File: config.mk
export PLATFORM = asap7
export DESIGN_NAME = net_delay_and
export DESIGN_NICKNAME = d
export VERILOG_FILES = /design/src/rtl/net_delay_and_pkg.sv /design/src/rtl/net_delay_chan.sv /design/src/rtl/net_delay_and.sv
export SDC_FILE = /design/constraint.sdc
export NUM_CORES = 1
export LEC_CHECK = 0
export ABC_AREA = 1
export BUFFER_PORTS_ARGS = -buffer_cell BUFx2_ASAP7_75t_R
export CAP_MARGIN = 20
export CORE_AREA = 1 1 6.9 8.5
export CORNER = BC
export DETAILED_ROUTE_END_ITERATION = 16
export DIE_AREA = 0 0 7.9 9.5
export PLACE_DENSITY = 0.7
export SLEW_MARGIN = 20
export SYNTH_ARGS = -nofsm -noshare
export SYNTH_HDL_FRONTEND = slang
export SYNTH_SLANG_ARGS = --single-unit
File: constraint.sdc
# times in ps, capacitances in fF
create_clock -name clock -period 170 [get_ports clock]
set_clock_uncertainty 5 [all_clocks]
set_input_delay 8.5 -clock clock [delete_from_list [all_inputs] [get_ports clock]]
set_output_delay 8.5 -clock clock [all_outputs]
set_load 3 [all_outputs]
File: src/rtl/net_delay_and_pkg.sv
// Shared constants and helpers for the net_delay_and gate-plus-delay model.
// MODE selects inertial (glitch-swallowing) or transport (pure shift) delay.
package net_delay_and_pkg;

    localparam int MODE_INERTIAL  = 0;
    localparam int MODE_TRANSPORT = 1;

    // Bits needed to hold values 0 .. value-1.
    function automatic int clog2(input int value);
        int result;
        int rest;
        result = 0;
        rest   = value - 1;
        while (rest > 0) begin
            result = result + 1;
            rest   = rest >> 1;
        end
        return result;
    endfunction

endpackage

File: src/rtl/net_delay_chan.sv
// One channel: AND of WIDTH inputs followed by a DELAY-cycle inertial or
// transport delay, with glitch-reject and change-in-flight flags.
module net_delay_chan
    import net_delay_and_pkg::*;
#(
    parameter int WIDTH = 2,
    parameter int DELAY = 10,
    parameter int MODE  = MODE_INERTIAL
) (
    input  logic             clock,
    input  logic             reset,
    input  logic [WIDTH-1:0] in,
    output logic             out,
    output logic             reject,
    output logic             pending
);

    logic a;

    always_comb begin
        a = &in;
    end

    generate
        if (MODE == MODE_TRANSPORT) begin : g_transport
            logic [DELAY-1:0] stages;

            always_ff @(posedge clock) begin
                if (!reset) begin
                    stages <= '0;
                end else begin
                    stages[0] <= a;
                    for (int unsigned i = 1; i < DELAY; i++) begin
                        stages[i] <= stages[i-1];
                    end
                end
            end

            always_comb begin
                out     = stages[DELAY-1];
                pending = |(stages ^ {DELAY{stages[DELAY-1]}});
                reject  = 1'b0;
            end
        end else begin : g_inertial
            localparam int CNT_W = clog2(DELAY + 1);
            localparam logic [CNT_W-1:0] CNT_LAST = CNT_W'(DELAY - 1);

            logic [CNT_W-1:0] cnt;
            logic             out_q;
            logic             reject_q;

            // cnt tracks how long a has disagreed with out; a return to
            // agreement before it reaches DELAY-1 is the swallowed glitch.
            always_ff @(posedge clock) begin
                if (!reset) begin
                    out_q    <= 1'b0;
                    cnt      <= '0;
                    reject_q <= 1'b0;
                end else if (a != out_q) begin
                    reject_q <= 1'b0;
                    if (cnt == CNT_LAST) begin
                        out_q <= a;
                        cnt   <= '0;
                    end else begin
                        cnt <= cnt + 1'b1;
                    end
                end else begin
                    reject_q <= (cnt != '0);
                    cnt      <= '0;
                end
            end

            always_comb begin
                out     = out_q;
                reject  = reject_q;
                pending = (cnt != '0);
            end
        end
    endgenerate

endmodule

File: src/rtl/net_delay_and.sv
// CHANNELS independent AND gates, each driving its output through a
// cycle-accurate net delay; channels never interact.
module net_delay_and
    import net_delay_and_pkg::*;
#(
    parameter int WIDTH    = 2,
    parameter int CHANNELS = 4,
    parameter int DELAY    = 10,
    parameter int MODE     = MODE_INERTIAL
) (
    input  logic                      clock,
    input  logic                      reset,
    input  logic [CHANNELS*WIDTH-1:0] in,
    output logic [CHANNELS-1:0]       out,
    output logic [CHANNELS-1:0]       reject,
    output logic [CHANNELS-1:0]       pending
);

    for (genvar c = 0; c < CHANNELS; c++) begin : g_chan
        net_delay_chan #(
            .WIDTH(WIDTH),
            .DELAY(DELAY),
            .MODE (MODE)
        ) u_chan (
            .clock  (clock),
            .reset  (reset),
            .in     (in[c*WIDTH +: WIDTH]),
            .out    (out[c]),
            .reject (reject[c]),
            .pending(pending[c])
        );
    end

endmodule

File: asap7_excerpts/config.mk
# Excerpt of asap7/config.mk
# A value set with ?= is a default, which the design's own settings replace.
export DONT_USE_CELLS          = *x1p*_ASAP7* *xp*_ASAP7*
export DONT_USE_CELLS          += SDF* ICG*
export IO_PLACER_H             ?= M4
export IO_PLACER_V             ?= M5
export MIN_ROUTING_LAYER       ?= M2
export MIN_CLK_ROUTING_LAYER   ?= M4
export MAX_ROUTING_LAYER       ?= M7
File: asap7_excerpts/tech.lef
# Excerpt of asap7/lef/asap7_tech_1x_201209.lef
LAYER M2
  TYPE ROUTING ;
  DIRECTION HORIZONTAL ;
  WIDTH 0.018 ;
  PITCH 0.045 0.036 ;
END M2
LAYER M3
  TYPE ROUTING ;
  DIRECTION VERTICAL ;
  PITCH 0.036 ;
  WIDTH 0.018 ;
END M3
LAYER M4
  TYPE ROUTING ;
  DIRECTION HORIZONTAL ;
  PITCH 0.048 ;
  WIDTH 0.024 ;
END M4
LAYER M5
  TYPE ROUTING ;
  DIRECTION VERTICAL ;
  PITCH 0.048 ;
  WIDTH 0.024 ;
END M5
LAYER M6
  TYPE ROUTING ;
  DIRECTION HORIZONTAL ;
  PITCH 0.064 ;
  WIDTH 0.032 ;
END M6
LAYER M7
  TYPE ROUTING ;
  DIRECTION VERTICAL ;
  PITCH 0.064 ;
  WIDTH 0.032 ;
  TYPE ROUTING ;
  DIRECTION VERTICAL ;
END M7
# Excerpt of asap7/lef/asap7sc7p5t_28_R_1x_220121a.lef
SITE asap7sc7p5t
  CLASS CORE ;
  SIZE 0.054 BY 0.270 ;
END asap7sc7p5t
File: asap7_excerpts/setRC.tcl
# Excerpt of asap7/setRC.tcl
# Resistance in kohm and capacitance in fF, per um of wire. Final timing uses extracted values instead.
set_layer_rc -layer M2 -resistance 4.62311E-02 -capacitance 1.84542E-01
set_layer_rc -layer M3 -resistance 3.63251E-02 -capacitance 1.53955E-01
set_layer_rc -layer M4 -resistance 2.03083E-02 -capacitance 1.89434E-01
set_layer_rc -layer M5 -resistance 1.93005E-02 -capacitance 1.71593E-01
set_layer_rc -layer M6 -resistance 1.18619E-02 -capacitance 1.76146E-01
set_layer_rc -layer M7 -resistance 1.25311E-02 -capacitance 1.47030E-01
set_wire_rc -signal -resistance 3.23151E-02 -capacitance 1.73323E-01
set_wire_rc -clock -resistance 5.13971E-02 -capacitance 1.44549E-01
File: asap7_excerpts/cells.lib
/* Excerpt of the cell library that the flow read, with its values unchanged. It holds, for a
   selection of cell families, the type with the most total area after synthesis of run 1. It also
   covers part of the worst setup path after layout of run 1. Some of that path's arcs have their
   delay table, in full. Units and nominal conditions, the same in each file, are given once.
   Everything else is left out. */
/* asap7/lib/NLDM/asap7sc7p5t_INVBUF_RVT_FF_nldm_220122.lib.gz */
library (asap7sc7p5t_INVBUF_RVT_FF_nldm_211120) {
  delay_model : table_lookup;
  capacitive_load_unit (1,ff);
  leakage_power_unit : "1pW";
  time_unit : "1ps";
  voltage_unit : "1V";
  nom_temperature : 0;
  nom_voltage : 0.77;
  operating_conditions (PVT_0P77V_0C) {
    process : 1;
    temperature : 0;
    voltage : 0.77;
  }
  lu_table_template (delay_template_7x7_x1) {
    variable_1 : input_net_transition;
    variable_2 : total_output_net_capacitance;
  }
  cell (INVx1_ASAP7_75t_R) {
    area : 0.04374;
    pin (Y) {
      direction : output;
      function : "!A";
      timing () {
        related_pin : "A";
        timing_sense : negative_unate;
        timing_type : combinational;
        cell_fall (delay_template_7x7_x1) {
          index_1 ("5, 10, 20, 40, 80, 160, 320");
          index_2 ("0.72, 1.44, 2.88, 5.76, 11.52, 23.04, 46.08");
          values ( \
            "4.69356, 6.37879, 9.72935, 16.3992, 29.7051, 56.2699, 109.458", \
            "5.91043, 7.93671, 11.3697, 17.9746, 31.2557, 57.8164, 110.967", \
            "7.4414, 10.1602, 14.3589, 21.2492, 34.4354, 61.0358, 114.182", \
            "9.35102, 13.0167, 18.6943, 27.2499, 40.9069, 67.4718, 120.526", \
            "11.6061, 16.525, 24.021, 35.6269, 53.035, 80.1167, 133.667", \
            "14.0438, 20.6049, 30.6629, 45.8437, 69.4384, 104.651, 159.314", \
            "15.9662, 24.7547, 38.2493, 58.9832, 90.5531, 137.12, 207.424" \
          );
        }
      }
    }
    pin (A) {
      direction : input;
      capacitance : 0.683716;
      rise_capacitance : 0.683678;
      fall_capacitance : 0.683716;
    }
  }
}
/* asap7/lib/NLDM/asap7sc7p5t_SIMPLE_RVT_FF_nldm_211120.lib.gz */
library (asap7sc7p5t_SIMPLE_RVT_FF_nldm_250407) {
  lu_table_template (delay_template_7x7) {
    variable_1 : input_net_transition;
    variable_2 : total_output_net_capacitance;
  }
  cell (AND4x1_ASAP7_75t_R) {
    area : 0.10206;
    pin (Y) {
      direction : output;
      function : "(A * B * C * D)";
      timing () {
        related_pin : "C";
        timing_sense : positive_unate;
        timing_type : combinational;
        cell_rise (delay_template_7x7) {
          index_1 ("5, 10, 20, 40, 80, 160, 320");
          index_2 ("0.72, 1.44, 2.88, 5.76, 11.52, 23.04, 46.08");
          values ( \
            "21.228, 24.1138, 28.9572, 37.3467, 52.886, 83.1932, 143.601", \
            "21.9798, 24.868, 29.7015, 38.0986, 53.6316, 83.9564, 144.355", \
            "23.4164, 26.2972, 31.1271, 39.5331, 55.0666, 85.3881, 145.799", \
            "25.615, 28.5882, 33.5261, 42.048, 57.6613, 87.979, 148.364", \
            "29.1102, 32.1489, 37.1619, 45.7675, 61.5482, 92.0354, 152.426", \
            "34.3787, 37.5717, 42.7477, 51.4943, 67.2519, 97.8454, 158.496", \
            "41.9928, 45.6135, 51.1884, 60.309, 76.4172, 107.058, 167.746" \
          );
        }
      }
    }
    pin (A) {
      direction : input;
      capacitance : 0.65759;
      rise_capacitance : 0.656388;
      fall_capacitance : 0.65759;
    }
    pin (B) {
      direction : input;
      capacitance : 0.613859;
      rise_capacitance : 0.613859;
      fall_capacitance : 0.603316;
    }
    pin (C) {
      direction : input;
      capacitance : 0.612111;
      rise_capacitance : 0.612111;
      fall_capacitance : 0.600632;
    }
    pin (D) {
      direction : input;
      capacitance : 0.630056;
      rise_capacitance : 0.630056;
      fall_capacitance : 0.617848;
    }
  }
  cell (NOR2x1_ASAP7_75t_R) {
    area : 0.08748;
    cell_leakage_power : 45.8729;
    leakage_power () {
      value : 45.8729;
    }
    pin (Y) {
      direction : output;
      function : "(!A * !B)";
    }
    pin (A) {
      direction : input;
      capacitance : 1.08944;
      rise_capacitance : 1.05275;
      fall_capacitance : 1.08944;
    }
    pin (B) {
      direction : input;
      capacitance : 1.10419;
      rise_capacitance : 1.10419;
      fall_capacitance : 1.10223;
    }
  }
  cell (XOR2x2_ASAP7_75t_R) {
    area : 0.16038;
    cell_leakage_power : 157.72;
    leakage_power () {
      value : 157.72;
    }
    pin (Y) {
      direction : output;
      function : "(A * !B) + (!A * B)";
    }
    pin (A) {
      direction : input;
      capacitance : 0.995826;
      rise_capacitance : 0.918719;
      fall_capacitance : 0.995826;
    }
    pin (B) {
      direction : input;
      capacitance : 1.08174;
      rise_capacitance : 1.08174;
      fall_capacitance : 1.0752;
    }
  }
}
/* asap7/lib/NLDM/asap7sc7p5t_SEQ_RVT_FF_nldm_220123.lib */
library (asap7sc7p5t_SEQ_RVT_FF_nldm_220123) {
  lu_table_template (delay_template_7x7) {
    variable_1 : input_net_transition;
    variable_2 : total_output_net_capacitance;
  }
  cell (DFFHQNx1_ASAP7_75t_R) {
    area : 0.2916;
    leakage_power () {
      value : 150.698;
    }
    pin (QN) {
      direction : output;
      function : "IQN";
      timing () {
        related_pin : "CLK";
        timing_sense : non_unate;
        timing_type : rising_edge;
        cell_rise (delay_template_7x7) {
          index_1 ("5, 10, 20, 40, 80, 160, 320");
          index_2 ("0.72, 1.44, 2.88, 5.76, 11.52, 23.04, 46.08");
          values ( \
            "33.7549, 37.0862, 42.5329, 51.6495, 67.6078, 98.0141, 158.312", \
            "35.3278, 38.6193, 44.0722, 53.2093, 69.1807, 99.5755, 159.863", \
            "37.8917, 41.225, 46.6707, 55.7888, 71.7458, 102.15, 162.447", \
            "41.5975, 44.9369, 50.3807, 59.4977, 75.4545, 105.863, 166.15", \
            "46.4214, 49.7606, 55.2055, 64.3239, 80.2705, 110.691, 170.977", \
            "52.6827, 56.0193, 61.4665, 70.5944, 86.5556, 116.977, 177.287", \
            "60.1412, 63.481, 68.9239, 78.0464, 94.0076, 124.42, 184.711" \
          );
        }
      }
    }
    pin (CLK) {
      direction : input;
      capacitance : 0.52201;
      rise_capacitance : 0.517449;
      fall_capacitance : 0.52201;
    }
    pin (D) {
      direction : input;
      capacitance : 0.62135;
      rise_capacitance : 0.62135;
      fall_capacitance : 0.619256;
    }
    ff (IQN,IQNN) {
      clocked_on : "CLK";
      next_state : "!D";
    }
  }
}
; ---- The excerpt's cells in the synthesized netlist of run 1
[synth_cell_usage]
columns = lib_cell, n, total_area_um2
row1 = DFFHQNx1, 24, 6.998
row2 = NOR2x1, 28, 2.449
row3 = XOR2x2, 8, 1.283
row4 = INVx1, 28, 1.225
row5 = AND4x1, 4, 0.408
row6 = other types (11), 62, 6.765
row7 = all cells, 154, 19.129

; ---- Cell delays on the worst setup path of the routed design of run 1
; With extracted wires. A load is pins plus wire; the timer also models wire resistance, so a delay can differ from the table's value at that load.
[layout_path_start]
path_type = reg2out
launch_clk_at_ps = 34.9
[layout_path_arcs]
columns = lib_cell, arc, edges, wire_delay_in_ps, in_slew_ps, load_fF, cell_delay_ps, out_arrival_ps
row1 = DFFHQNx1, CLK->QN, rise->rise, 0.0, 27.7, 4.93, 54.4, 89.3
row2 = AND4x1, C->Y, rise->rise, 0.4, 38.8, 2.60, 32.3, 122.0
row3 = INVx1, A->Y, rise->fall, 0.2, 22.3, 0.79, 7.9, 130.1
row4 = BUFx2, A->Y, fall->fall, 0.1, 9.3, 3.12, 17.2, 147.4
[layout_path_end]
arrival_time_ps = 147.7
required_ps = 156.5
slack_ps = 8.8

==> metrics list, run 1 <==
* Uppermost layer routed: M5
* Placeable core region: 42.52 um^2
- The routed layout has 1057 vias.
* Hold Crit Class: in -> reg
- VDD IR max: 9.746 mV
- For this configuration, the core starts out at a cell density of 44.99%.
- NetSw: 89.86 uW
- The analysis attributes to cell leakage a power of 12.93 nW.
- Die footprint: 75.05 um^2
- Power spread over the standard cell area amounts to 15900 mW/mm^2.
- Most area-hungry cell type in the Yosys netlist: DFFHQNx1_ASAP7_75t_R
- Actual slew at the worst max-slew pin: 39.81 ps
* CP Data Required Time: 157 ps
- Before antenna repair, the detailed router went through 2 iterations.
- The tree is rooted in a BUFx2_ASAP7_75t_R.
- Detailed placement finished with a half-perimeter wire length of 204.8 um.
- After clock tree synthesis, the clock-pin slew on the worst setup and hold paths is 28 ps.
* Number of buffers added by the clock tree synthesis step: 3
- Counting flops with an async set or reset pin after synthesis yields a share of 0%.
- In this run the remaining antenna-violating nets after routing total 0.
- Syn Inst Count: 154
* M4 wire length: 16 um
* Largest cells by area after synthesis: DFFHQNx1_ASAP7_75t_R (37%), NOR2x1_ASAP7_75t_R (13%), XOR2x2_ASAP7_75t_R (6.7%)
- After detailed routing, the number of vias per cell comes to 4.656.
- The first global-routing pass estimated 427 um of wire.
- Per report_power, the clock group accounts for 24.4% of the total.
- Average footprint of a synthesized cell: 0.1242 um^2
* Relative contribution of combinational cells to total power: 13.2%
- Number of cells in the design after placement: 216
- Fill cell instance count of the final layout: 219
- Post-CTS repair changed the size of 0 cells.
* Arrival @ worst endpoint: 148 ps
- TritonCTS built the clock tree.
- Core Rows: 27
- Pin count of the biggest net entering global routing: 13
- Worst setup slack for register-to-register paths: 36 ps
- Routed WL: 245 um
* Port-buffer cells: 21
- Total nets after synthesis: 164
* Final count of negative-setup-slack endpoints: 0
- Starting DRT DRC Count: 6
* Sw frac: 25.66%
* Biggest fanout along the worst timing path: 5
- Sum of routed wire segments on M2: 90 um
* Fraction of final layout cells with drive strength greater than 1: 34.10%
- Syn Std Cell Area: 19.13 um^2
* Tmin final: 161.2 ps
* All-layer global routing usage: 4.466%
* Fraction of power consumed by sequential logic: 62.4%
- Inserted Diodes: 0
- For this run, the number of Yosys warnings is 1.
* Remaining design rule violation count: 0
* Final weighted congestion in routability-driven placement: 0.4874
- Synth Register Bits: 24
- The tool flagged a number of max-cap violations equal to 0.
- Adding up every negative setup slack in the final design gives 0 ps.
- STA classifies the critical path startpoint as a flip-flop.
- Clk sink count: 24
- In the finished design, the share of the clock period the worst path needs comes to 94.81%.
* Number of distinct library cell variants in the gate-level netlist after synthesis: 16
- Commonest cells in the synthesized netlist: INVx1_ASAP7_75t_R (28), NOR2x1_ASAP7_75t_R (28), DFFHQNx1_ASAP7_75t_R (24)
* Hold Vio Cnt, Final: 0
* Number of ports placed on the die boundary: 22
- Clock latency on the worst-skew pair, taken at its later pin, is 35 ps.
- Dividing the detail-routed wire length by the instance count gives 1.079 um.
* Max-Slew Margin vs Limit: 87.56%
- The signal on the critical path passes through AND4x1, INVx1, BUFx2.
- Once layout is complete, the cells apart from fillers number 227.
* RSZ-0062 raised after global routing: no
- Post-CTS setup buffer count: 0
* Post-synth top area share: 36.59%
* Cell count of the worst reg-to-reg path: 5
- M3 wire length: 129 um
* Hold Crit Endpoint: g_chan[3].u_chan.out
- Setup slack on the critical path of the routed design comes to 8.831 ps.
- The net count of the finished layout is 185.
- In this run the deepest clock path goes through 2 buffers.
* Max stage delay on crit path: 54 ps
* Height of the die: 9.500 um
- Among all stages on the critical path, the largest delay is contributed by DFFHQNx1_ASAP7_75t_R.
- Number of instances on the worst hold path: 4
- Endpoint type of the worst setup path: primary output
- The worst register-to-register path begins at g_chan[2].u_chan.g_inertial.cnt[2].
* Share of synthesized area occupied by flip-flops and latches: 36.59%
* Final-report max-slew violation count: 0
* Result of the run: finished clean
- The area growth from synthesis to layout is 15.09%.
- From left edge to right edge, the die measures 7.900 um.
* Via count of the first global-routing pass: 1152
- Timing analysis after detailed placement gives a worst setup slack of 36.36 ps.
* H-Tree Depth: 1
- Among all flip-flop cells after synthesis, the most frequent one is DFFHQNx1_ASAP7_75t_R.
* Worst setup path class: reg -> out
* Total gr overflow: 0
* RR Endpoint: g_chan[2].u_chan.out
* Highest clock rate: 6.205 GHz
- The internal power of the cells totals 260.2 uW.
* Start point of the worst hold path: reset
- Hold Buf Count CTS: 8
## registers in the layout (all words and copies together), names as in the netlist
| signal | flops |
|---|---|
| g_chan.u_chan.out | 4 |
| g_chan.u_chan.reject | 4 |
| g_chan.u_chan.g_inertial.cnt | 16 |
## routing by layer
layer  GRT usage, %  vias up
M7                0        -
M6                0        0
M5            1.945        0
M4            1.489       13
M3            9.540       30
M2            8.662      532
M1                -      482
## through the flow
stage	power (mW)	utilization [%]	hold slack [ps]	instance area (um^2)
floorplan	0.2630	-	17.78	19.13
global placement	0.2691	49.90	29.77	21.21
detailed placement	0.2696	49.90	29.99	21.21
CTS	0.3531	51.78	1.437	22.02
global route	0.3600	51.78	1.522	22.02
finish	0.3501	51.78	1.404	22.02
## kinds of logic after synthesis
family	synth area share, %
AND/OR/NAND/NOR	33.08
buffers and inverters	12.50
flip-flops	36.59
XOR/XNOR	11.74
AO/OA/AOI/OAI	6.098
## worst max-delay path: cells and delay by family, from the launching register on
family	cells	cell delay, ps
flops	1	54
buf+inv	2	25
simple gates	1	32
## power groups by stage
stage / Sequential (mW) / Clock (mW) / Combinational [mW]
finish: 0.218 / 0.0853 / 0.0463
floorplan: 0.227 / 0 / 0.0364
detailed placement: 0.227 / 0 / 0.0426
global placement: 0.227 / 0 / 0.0423
global route: 0.219 / 0.0928 / 0.0484
CTS: 0.219 / 0.0878 / 0.0468
## cell usage in the layout (no fill, tap or decap), drive strengths merged
master  instances
XNOR2           6
NOR3            4
OAI21           6
XOR2            8
AND2            8
AND4            4
NAND3           2
AOI21           4
NOR2           28
NAND2          18
BUF            32
INV            29
DFFHQN         24
## final cells by class
type | count | area [um^2] | area share [%]
inverters | 29 | 1.371 | 6.225
repair buffers | 29 | 2.114 | 9.603
multi-input cells | 88 | 9.739 | 44.24
flip-flops and latches | 24 | 6.998 | 31.79
well taps | 54 | 1.575 | 7.152
clock buffers | 3 | 0.2187 | 0.9934
## worst max path at each step
stage                     slack (ps)                               start                                 end
final                              9  g_chan[0].u_chan.g_inertial.cnt[0]                          pending[0]
after global routing               4  g_chan[0].u_chan.g_inertial.cnt[0]                          pending[0]
after CTS                          9  g_chan[0].u_chan.g_inertial.cnt[0]                          pending[0]
after detailed placement          36  g_chan[3].u_chan.g_inertial.cnt[0]  g_chan[3].u_chan.g_inertial.cnt[3]
after global placement            41  g_chan[1].u_chan.g_inertial.cnt[0]  g_chan[1].u_chan.g_inertial.cnt[3]
after floorplan                   42  g_chan[1].u_chan.g_inertial.cnt[0]  g_chan[1].u_chan.g_inertial.cnt[3]
(Power assumes the default switching activity.)
==> run 2: changes to the inputs <==
CORE_AREA = 2 2 7.9 9.5   (was 1 1 6.9 8.5)
DIE_AREA = 0 0 9.9 11.5   (was 0 0 7.9 9.5)
PLACE_DENSITY = default   (was 0.7)
PLACE_DENSITY_LB_ADDON = 0.2   (was default)
==> metrics list, run 2 (synthesized netlist as in run 1, its figures left out) <==
* Arrival @ worst endpoint: 150 ps (was 148 ps)
- Hold Crit Class: in -> reg (unchanged)
- Routing usage on M3: 6.396% (was 9.540%)
* All-layer global routing usage: 3.117% (was 4.466%)
- The final period demand of the worst path came to 163.5 ps (was 161.2 ps).
- The post-layout utilization of the core was 52.13% (was 51.78%).
- The clock sink total was 24 (unchanged).
- CP Data Required Time: 157 ps (about the same)
- The number of setup buffers added after CTS is 0 (unchanged).
- Remaining design rule violation count: 0 (unchanged)
- Final sum of negative setup slack: 0 ps (unchanged)
- Routed WL: 270 um (was 245 um)
- The sum of net half-perimeters after detailed placement came to 220 um (was 204.8 um).
- Detailed Routing Iterations Pass 1: 2 (unchanged)
- H-Tree Depth: 1 (unchanged)
* Fraction of final layout cells with drive strength greater than 1: 34.86% (was 34.10%)
* Number of nets still failing antenna checks after routing: 0 (unchanged)
* Worst setup path class: reg -> out (unchanged)
* Wire length of the first global-routing pass: 475 um (was 427 um)
* Clock root buffer: BUFx2_ASAP7_75t_R (unchanged)
- Hold Vio Cnt, Final: 0 (unchanged)
* Port-buffer cells: 21 (unchanged)
- The busiest metal layer after global routing was M3 (unchanged).
- The count of routing violations after the opening detailed-route iteration is 4 (was 6).
* Power density over cell area: 16360 mW/mm^2 (was 15900 mW/mm^2)
- The top-level I/O count came to 22 (unchanged).
- Max reg flops: 16 (unchanged)
- RSZ-0062 raised after global routing: no (unchanged)
- Die footprint: 113.9 um^2 (was 75.05 um^2)
- Largest Register: g_chan.u_chan.g_inertial.cnt (unchanged)
* Highest clock rate: 6.117 GHz (was 6.205 GHz)
- The M2 track utilization from global routing came to 6.254% (was 8.662%).
- Buffer depth of the longest clock path: 2 (unchanged)
* Drt wl/cell: 1.179 um (was 1.079 um)
- The maximum number of pins on one net before global-route repair was 15 (was 13).
- Drt via density: 4.672 (was 4.656)
- The worst-case headroom to the max-slew limit is 87.67% (was 87.56%).
- The count of fill cells added during filler insertion was 248 (was 219).
- Biggest fanout along the worst timing path: 5 (unchanged)
- The core area was 42.52 um^2 (unchanged).
- Height of the die: 11.50 um (was 9.500 um)
- The number of vias in the routed layout is 1070 (was 1057).
* Source-to-sink clock delay at the later pin of the worst-skew pair: 37 ps (was 35 ps)
- The number of diodes came to 0 (unchanged).
- The total of max-cap violations is 0 (unchanged).
- Final count of negative-setup-slack endpoints: 0 (unchanged)
* Initial core utilization: 44.99% (unchanged)
- The number of CTS-inserted buffers came to 3 (unchanged).
- Non-filler instance count after layout: 229 (was 227)
- Horizontal die dimension: 9.900 um (was 7.900 um)
* Kind of start point of the critical path: flip-flop (unchanged)
* Most common library cell in the layout ignoring fill and taps: BUFx2_ASAP7_75t_R (unchanged)
- The number of placed cells counting well taps was 216 (unchanged).
- Result of the run: finished clean (unchanged).
* # nets final: 186 (was 185)
* TritonCTS clock tree: done (unchanged)
* Core Rows: 27 (unchanged)
- Total gr overflow: 0 (unchanged)
* Global-route track usage on M4: 1.341% (was 1.489%)
- Final-report max-slew violation count: 0 (unchanged)
- Final weighted congestion in routability-driven placement: 0.4859 (was 0.4874)
- The clock transition at the registers of the reported paths was 32 ps (was 28 ps).
- Final clock period utilization by the worst path: 96.16% (was 94.81%)
* VDD IR max: 7.974 mV (was 9.746 mV)
- The type of destination of the critical path is a primary output (unchanged).
- Commonest cells after routing, fill and taps aside: BUFx2_ASAP7_75t_R (33), INVx1_ASAP7_75t_R (28), NOR2x1_ASAP7_75t_R (28), DFFHQNx1_ASAP7_75t_R (24), NAND2x1_ASAP7_75t_R (14) (was BUFx2_ASAP7_75t_R (32), INVx1_ASAP7_75t_R (28), NOR2x1_ASAP7_75t_R (28), DFFHQNx1_ASAP7_75t_R (24), NAND2x1_ASAP7_75t_R (14))
- Lkg Pwr: 13.03 nW (was 12.93 nW)
- The number of global-route vias before repair came to 1164 (was 1152).
- The area growth from synthesis to final layout came to 15.85% (was 15.09%).
* Post-layout power: 362.7 uW (was 350.1 uW)
- Actual slew at the worst max-slew pin: 39.44 ps (was 39.81 ps)
==> run 2: worst max-delay path: stages (launching register included) <==
cell                  delay [ps]
DFFHQNx1_ASAP7_75t_R          55
AND4x1_ASAP7_75t_R            32
INVx1_ASAP7_75t_R              7
BUFx2_ASAP7_75t_R             17
==> run 2: power breakdown <==
group	internal (mW)	switching, mW	total [mW]
Sequential	0.215	0.00360	0.219
Combinational	0.0214	0.0252	0.0467
Clock	0.0277	0.0696	0.0974
Total	0.264	0.0985	0.363
==> run 2: per-stage QoR <==
stage,area [um^2],hold slack [ps],setup slack (ps)
2_1_floorplan,19.13,17.78,42.12
3_3_place_gp,21.21,29.38,40.80
3_5_place_dp,21.21,29.42,37.11
4_1_cts,22.16,1.163,4.858
5_1_grt,22.16,1.273,0.3959
6_report,22.16,1.669,6.525
==> run 2: layout make-up <==
cell class | count | area [um^2] | area share (%)
multi-input cells | 88 | 9.739 | 43.95
flip-flops and latches | 24 | 6.998 | 31.58
repair buffers | 30 | 2.187 | 9.868
well taps | 54 | 1.575 | 7.105
inverters | 29 | 1.371 | 6.184
clock buffers | 3 | 0.2187 | 0.9868
clock inverters | 1 | 0.07290 | 0.3289
==> run 2: timing repair <==
action,4_1_cts,5_1_grt
hold buffers,9,0
gates resized for setup,0,0
hold endpoints to repair,8,0
endpoints found under the setup margin,0,0
==> run 2: routing by layer <==
| metal | vias up | wire [um] |
|---|---|---|
| M7 | - | 0 |
| M6 | 0 | 0 |
| M5 | 0 | 7 |
| M4 | 11 | 19 |
| M3 | 30 | 131 |
| M2 | 544 | 112 |
| M1 | 485 | - |
==> run 2: worst paths after layout <==
path / startpoint / endpoint / slack, ps / cells past startpoint
hold reg to reg: g_chan[1].u_chan.g_inertial.cnt[0] / g_chan[1].u_chan.g_inertial.cnt[0] / 51 / 2
setup / recovery: g_chan[2].u_chan.g_inertial.cnt[0] / pending[2] / 7 / 3
hold / removal: in[7] / g_chan[3].u_chan.reject / 2 / 4
setup reg to reg: g_chan[3].u_chan.g_inertial.cnt[0] / g_chan[3].u_chan.out / 38 / 5
==> run 3: changes to the inputs <==
GPL_TIMING_DRIVEN = 0   (was default)
==> metrics list, run 3 (synthesized netlist as in run 1, its figures left out) <==
- Result of the run: finished clean (unchanged).
* Port-buffer cells: 20 (was 21)
* Worst setup path class: reg -> out (unchanged)
- The placement-stage worst setup slack was 36.66 ps (was 37.11 ps).
- Via count of the first global-routing pass: 1179 (was 1164)
- Max-Slew Margin vs Limit: 87.85% (was 87.67%)
* TritonCTS clock tree: done (unchanged)
* Most common library cell in the layout ignoring fill and taps: BUFx2_ASAP7_75t_R (unchanged)
- Final sum of negative setup slack: 0 ps (unchanged)
- The area growth from synthesis to final layout was 31.25% (was 15.85%).
- Detailed Routing Iterations Pass 1: 2 (unchanged)
- The flip-flop count of the largest register after layout came to 16 (unchanged).
* Max-Cap Viols: 0 (unchanged)
- Worst Hold Margin: 2.815 ps (was 1.669 ps)
- RSZ-0062 raised after global routing: no (unchanged)
* Non-filler instance count after layout: 262 (was 229)
- Hold Crit Class: in -> reg (unchanged)
- The count of fill cells added during filler insertion is 243 (was 248).
* Clk sink count: 24 (unchanged)
* Area occupied by registers: 7.100 um^2 (was 6.998 um^2)
* Drt wl/cell: 1.134 um (was 1.179 um)
* Fin worst setup slack: 6.944 ps (was 6.525 ps)
- H-Tree Depth: 1 (unchanged)
- Die footprint: 113.9 um^2 (unchanged)
* Remaining design rule violation count: 0 (unchanged)
- The maximum resistive drop on vdd came to 6.700 mV (was 7.974 mV).
* Initial core utilization: 44.99% (unchanged)
- Area taken by multi-input logic gates: 9.739 um^2 (unchanged)
* Horizontal die dimension: 9.900 um (unchanged)
- The routed length on M4 is 18 um (was 19 um).
- The worst-case register-to-register setup slack is 33 ps (was 38 ps).
- The count of routing violations after the opening detailed-route iteration is 3 (was 4).
- Clock edge transition at the registers on the reported setup and hold paths: 30 ps (was 32 ps)
- Wire length of the first global-routing pass: 494 um (was 475 um)
- Biggest fanout along the worst timing path: 3 (was 5)
- The total power density per cell area came to 15120 mW/mm^2 (was 16360 mW/mm^2).
- Actual slew at the worst max-slew pin: 38.90 ps (was 39.44 ps)
* Post-route design area: 25.11 um^2 (was 22.16 um^2)
- The final period demand of the worst path came to 163.1 ps (was 163.5 ps).
- The timing-limited maximum frequency came to 6.133 GHz (was 6.117 GHz).
- The aggregate routed wire length was 297 um (was 270 um).
- The cell at the root of the clock tree was BUFx2_ASAP7_75t_R (unchanged).
- The reported leakage power was 17.34 nW (was 13.03 nW).
- M3 wire length: 146 um (was 131 um)
- Number of nets still failing antenna checks after routing: 0 (unchanged)
- All-layer global routing usage: 3.226% (was 3.117%)
- Final count of negative-setup-slack endpoints: 0 (unchanged)
* CP Data Required Time: 157 ps (about the same)
* Placeable core region: 42.52 um^2 (unchanged)
- Largest Register: g_chan.u_chan.g_inertial.cnt (unchanged)
- Buffer depth of the longest clock path: 2 (unchanged)
- # nets final: 219 (was 186)
* Fraction of final layout cells with drive strength greater than 1: 48.56% (was 34.86%)
- The maximum number of pins on one net before global-route repair was 14 (was 15).
- Routed via count: 1229 (was 1070)
- Arrival @ worst endpoint: 150 ps (about the same)
* Drt via density: 4.691 (was 4.672)
- Inserted Diodes: 0 (unchanged)
- Endpoint type of the worst setup path: primary output (unchanged)
- Post-layout power: 379.7 uW (was 362.7 uW)
* Total gr overflow: 0 (unchanged)
* Final weighted congestion in routability-driven placement: 0.4800 (was 0.4859)
* Final clock period utilization by the worst path: 95.92% (was 96.16%)
- Number of buffers added by the clock tree synthesis step: 3 (unchanged)
* Final-report max-slew violation count: 0 (unchanged)
* Post-place instance area: 22.16 um^2 (was 21.21 um^2)
* Final core area utilization: 59.05% (was 52.13%)
- Commonest cells after routing, fill and taps aside: BUFx2_ASAP7_75t_R (43), INVx1_ASAP7_75t_R (28), NOR2x1_ASAP7_75t_R (28), BUFx3_ASAP7_75t_R (22), DFFHQNx1_ASAP7_75t_R (17) (was BUFx2_ASAP7_75t_R (33), INVx1_ASAP7_75t_R (28), NOR2x1_ASAP7_75t_R (28), DFFHQNx1_ASAP7_75t_R (24), NAND2x1_ASAP7_75t_R (14)).
* Kind of start point of the critical path: flip-flop (unchanged)
- Height of the die: 11.50 um (unchanged)
- The number of placed cells counting well taps was 228 (was 216).
- The M2 wire length was 124 um (was 112 um).
- The highest signal layer in the routed design was M5 (unchanged).
* Source-to-sink clock delay at the later pin of the worst-skew pair: 37 ps (about the same)
* Core Rows: 27 (unchanged)
- The sum of net half-perimeters after detailed placement was 215.1 um (was 220 um).
* Number of ports placed on the die boundary: 22 (unchanged)
- Hold Vio Cnt, Final: 0 (unchanged)
[run 3: changes by cell type in the layout (fill, tap and decap cells not counted)]
cell                  before  now
BUFx2_ASAP7_75t_R         33   43
BUFx3_ASAP7_75t_R          0   22
BUFx4f_ASAP7_75t_R         0    1
BUFx6f_ASAP7_75t_R         0    1
DFFHQNx1_ASAP7_75t_R      24   17
DFFHQNx2_ASAP7_75t_R       0    7
INVx3_ASAP7_75t_R          1    0
[run 3: worst paths after layout]
| kind | startpoint | end | depth (start not counted) |
|---|---|---|---|
| setup / recovery | g_chan[3].u_chan.g_inertial.cnt[3] | pending[3] | 4 |
| hold / removal | in[5] | g_chan[2].u_chan.reject | 4 |
| setup reg to reg | g_chan[2].u_chan.g_inertial.cnt[2] | g_chan[2].u_chan.out | 6 |
| hold reg to reg | g_chan[1].u_chan.out | g_chan[1].u_chan.out | 2 |
[run 3: critical path: stages (launching register included)]
cell,delay (ps)
DFFHQNx1_ASAP7_75t_R,49
AND4x1_ASAP7_75t_R,30
INVx1_ASAP7_75t_R,7
BUFx2_ASAP7_75t_R,13
BUFx3_ASAP7_75t_R,14
[run 3: layout make-up]
class,count,share of cell area [%]
plain buffers,13,4.065
flip-flops and latches,24,28.28
clock buffers,4,1.336
repair buffers,50,15.80
inverters,29,5.459
multi-input cells,88,38.79
well taps,54,6.272
[run 3: where the power goes]
part	internal [mW]	total [mW]	switching, mW
registers	0.216	0.217	0.00144
logic	0.0278	0.0568	0.0290
clock network	0.0383	0.106	0.0675
[run 3: metal layers]
metal	vias to the layer above	track usage, %
M6	0	0
M3	35	6.423
M7	-	0
M2	631	6.812
M4	12	1.341
M5	0	1.126
M1	551	-
[run 3: what timing repair did]
| action | in CTS | in global routing |
|---|---|---|
| hold endpoints to repair | 8 | 0 |
| resized for setup | 7 | 1 |
| endpoints found under the setup margin | 4 | 2 |
| setup buffers | 10 | 11 |
| hold buffers | 9 | 0 |
| pin swaps | 0 | 2 |
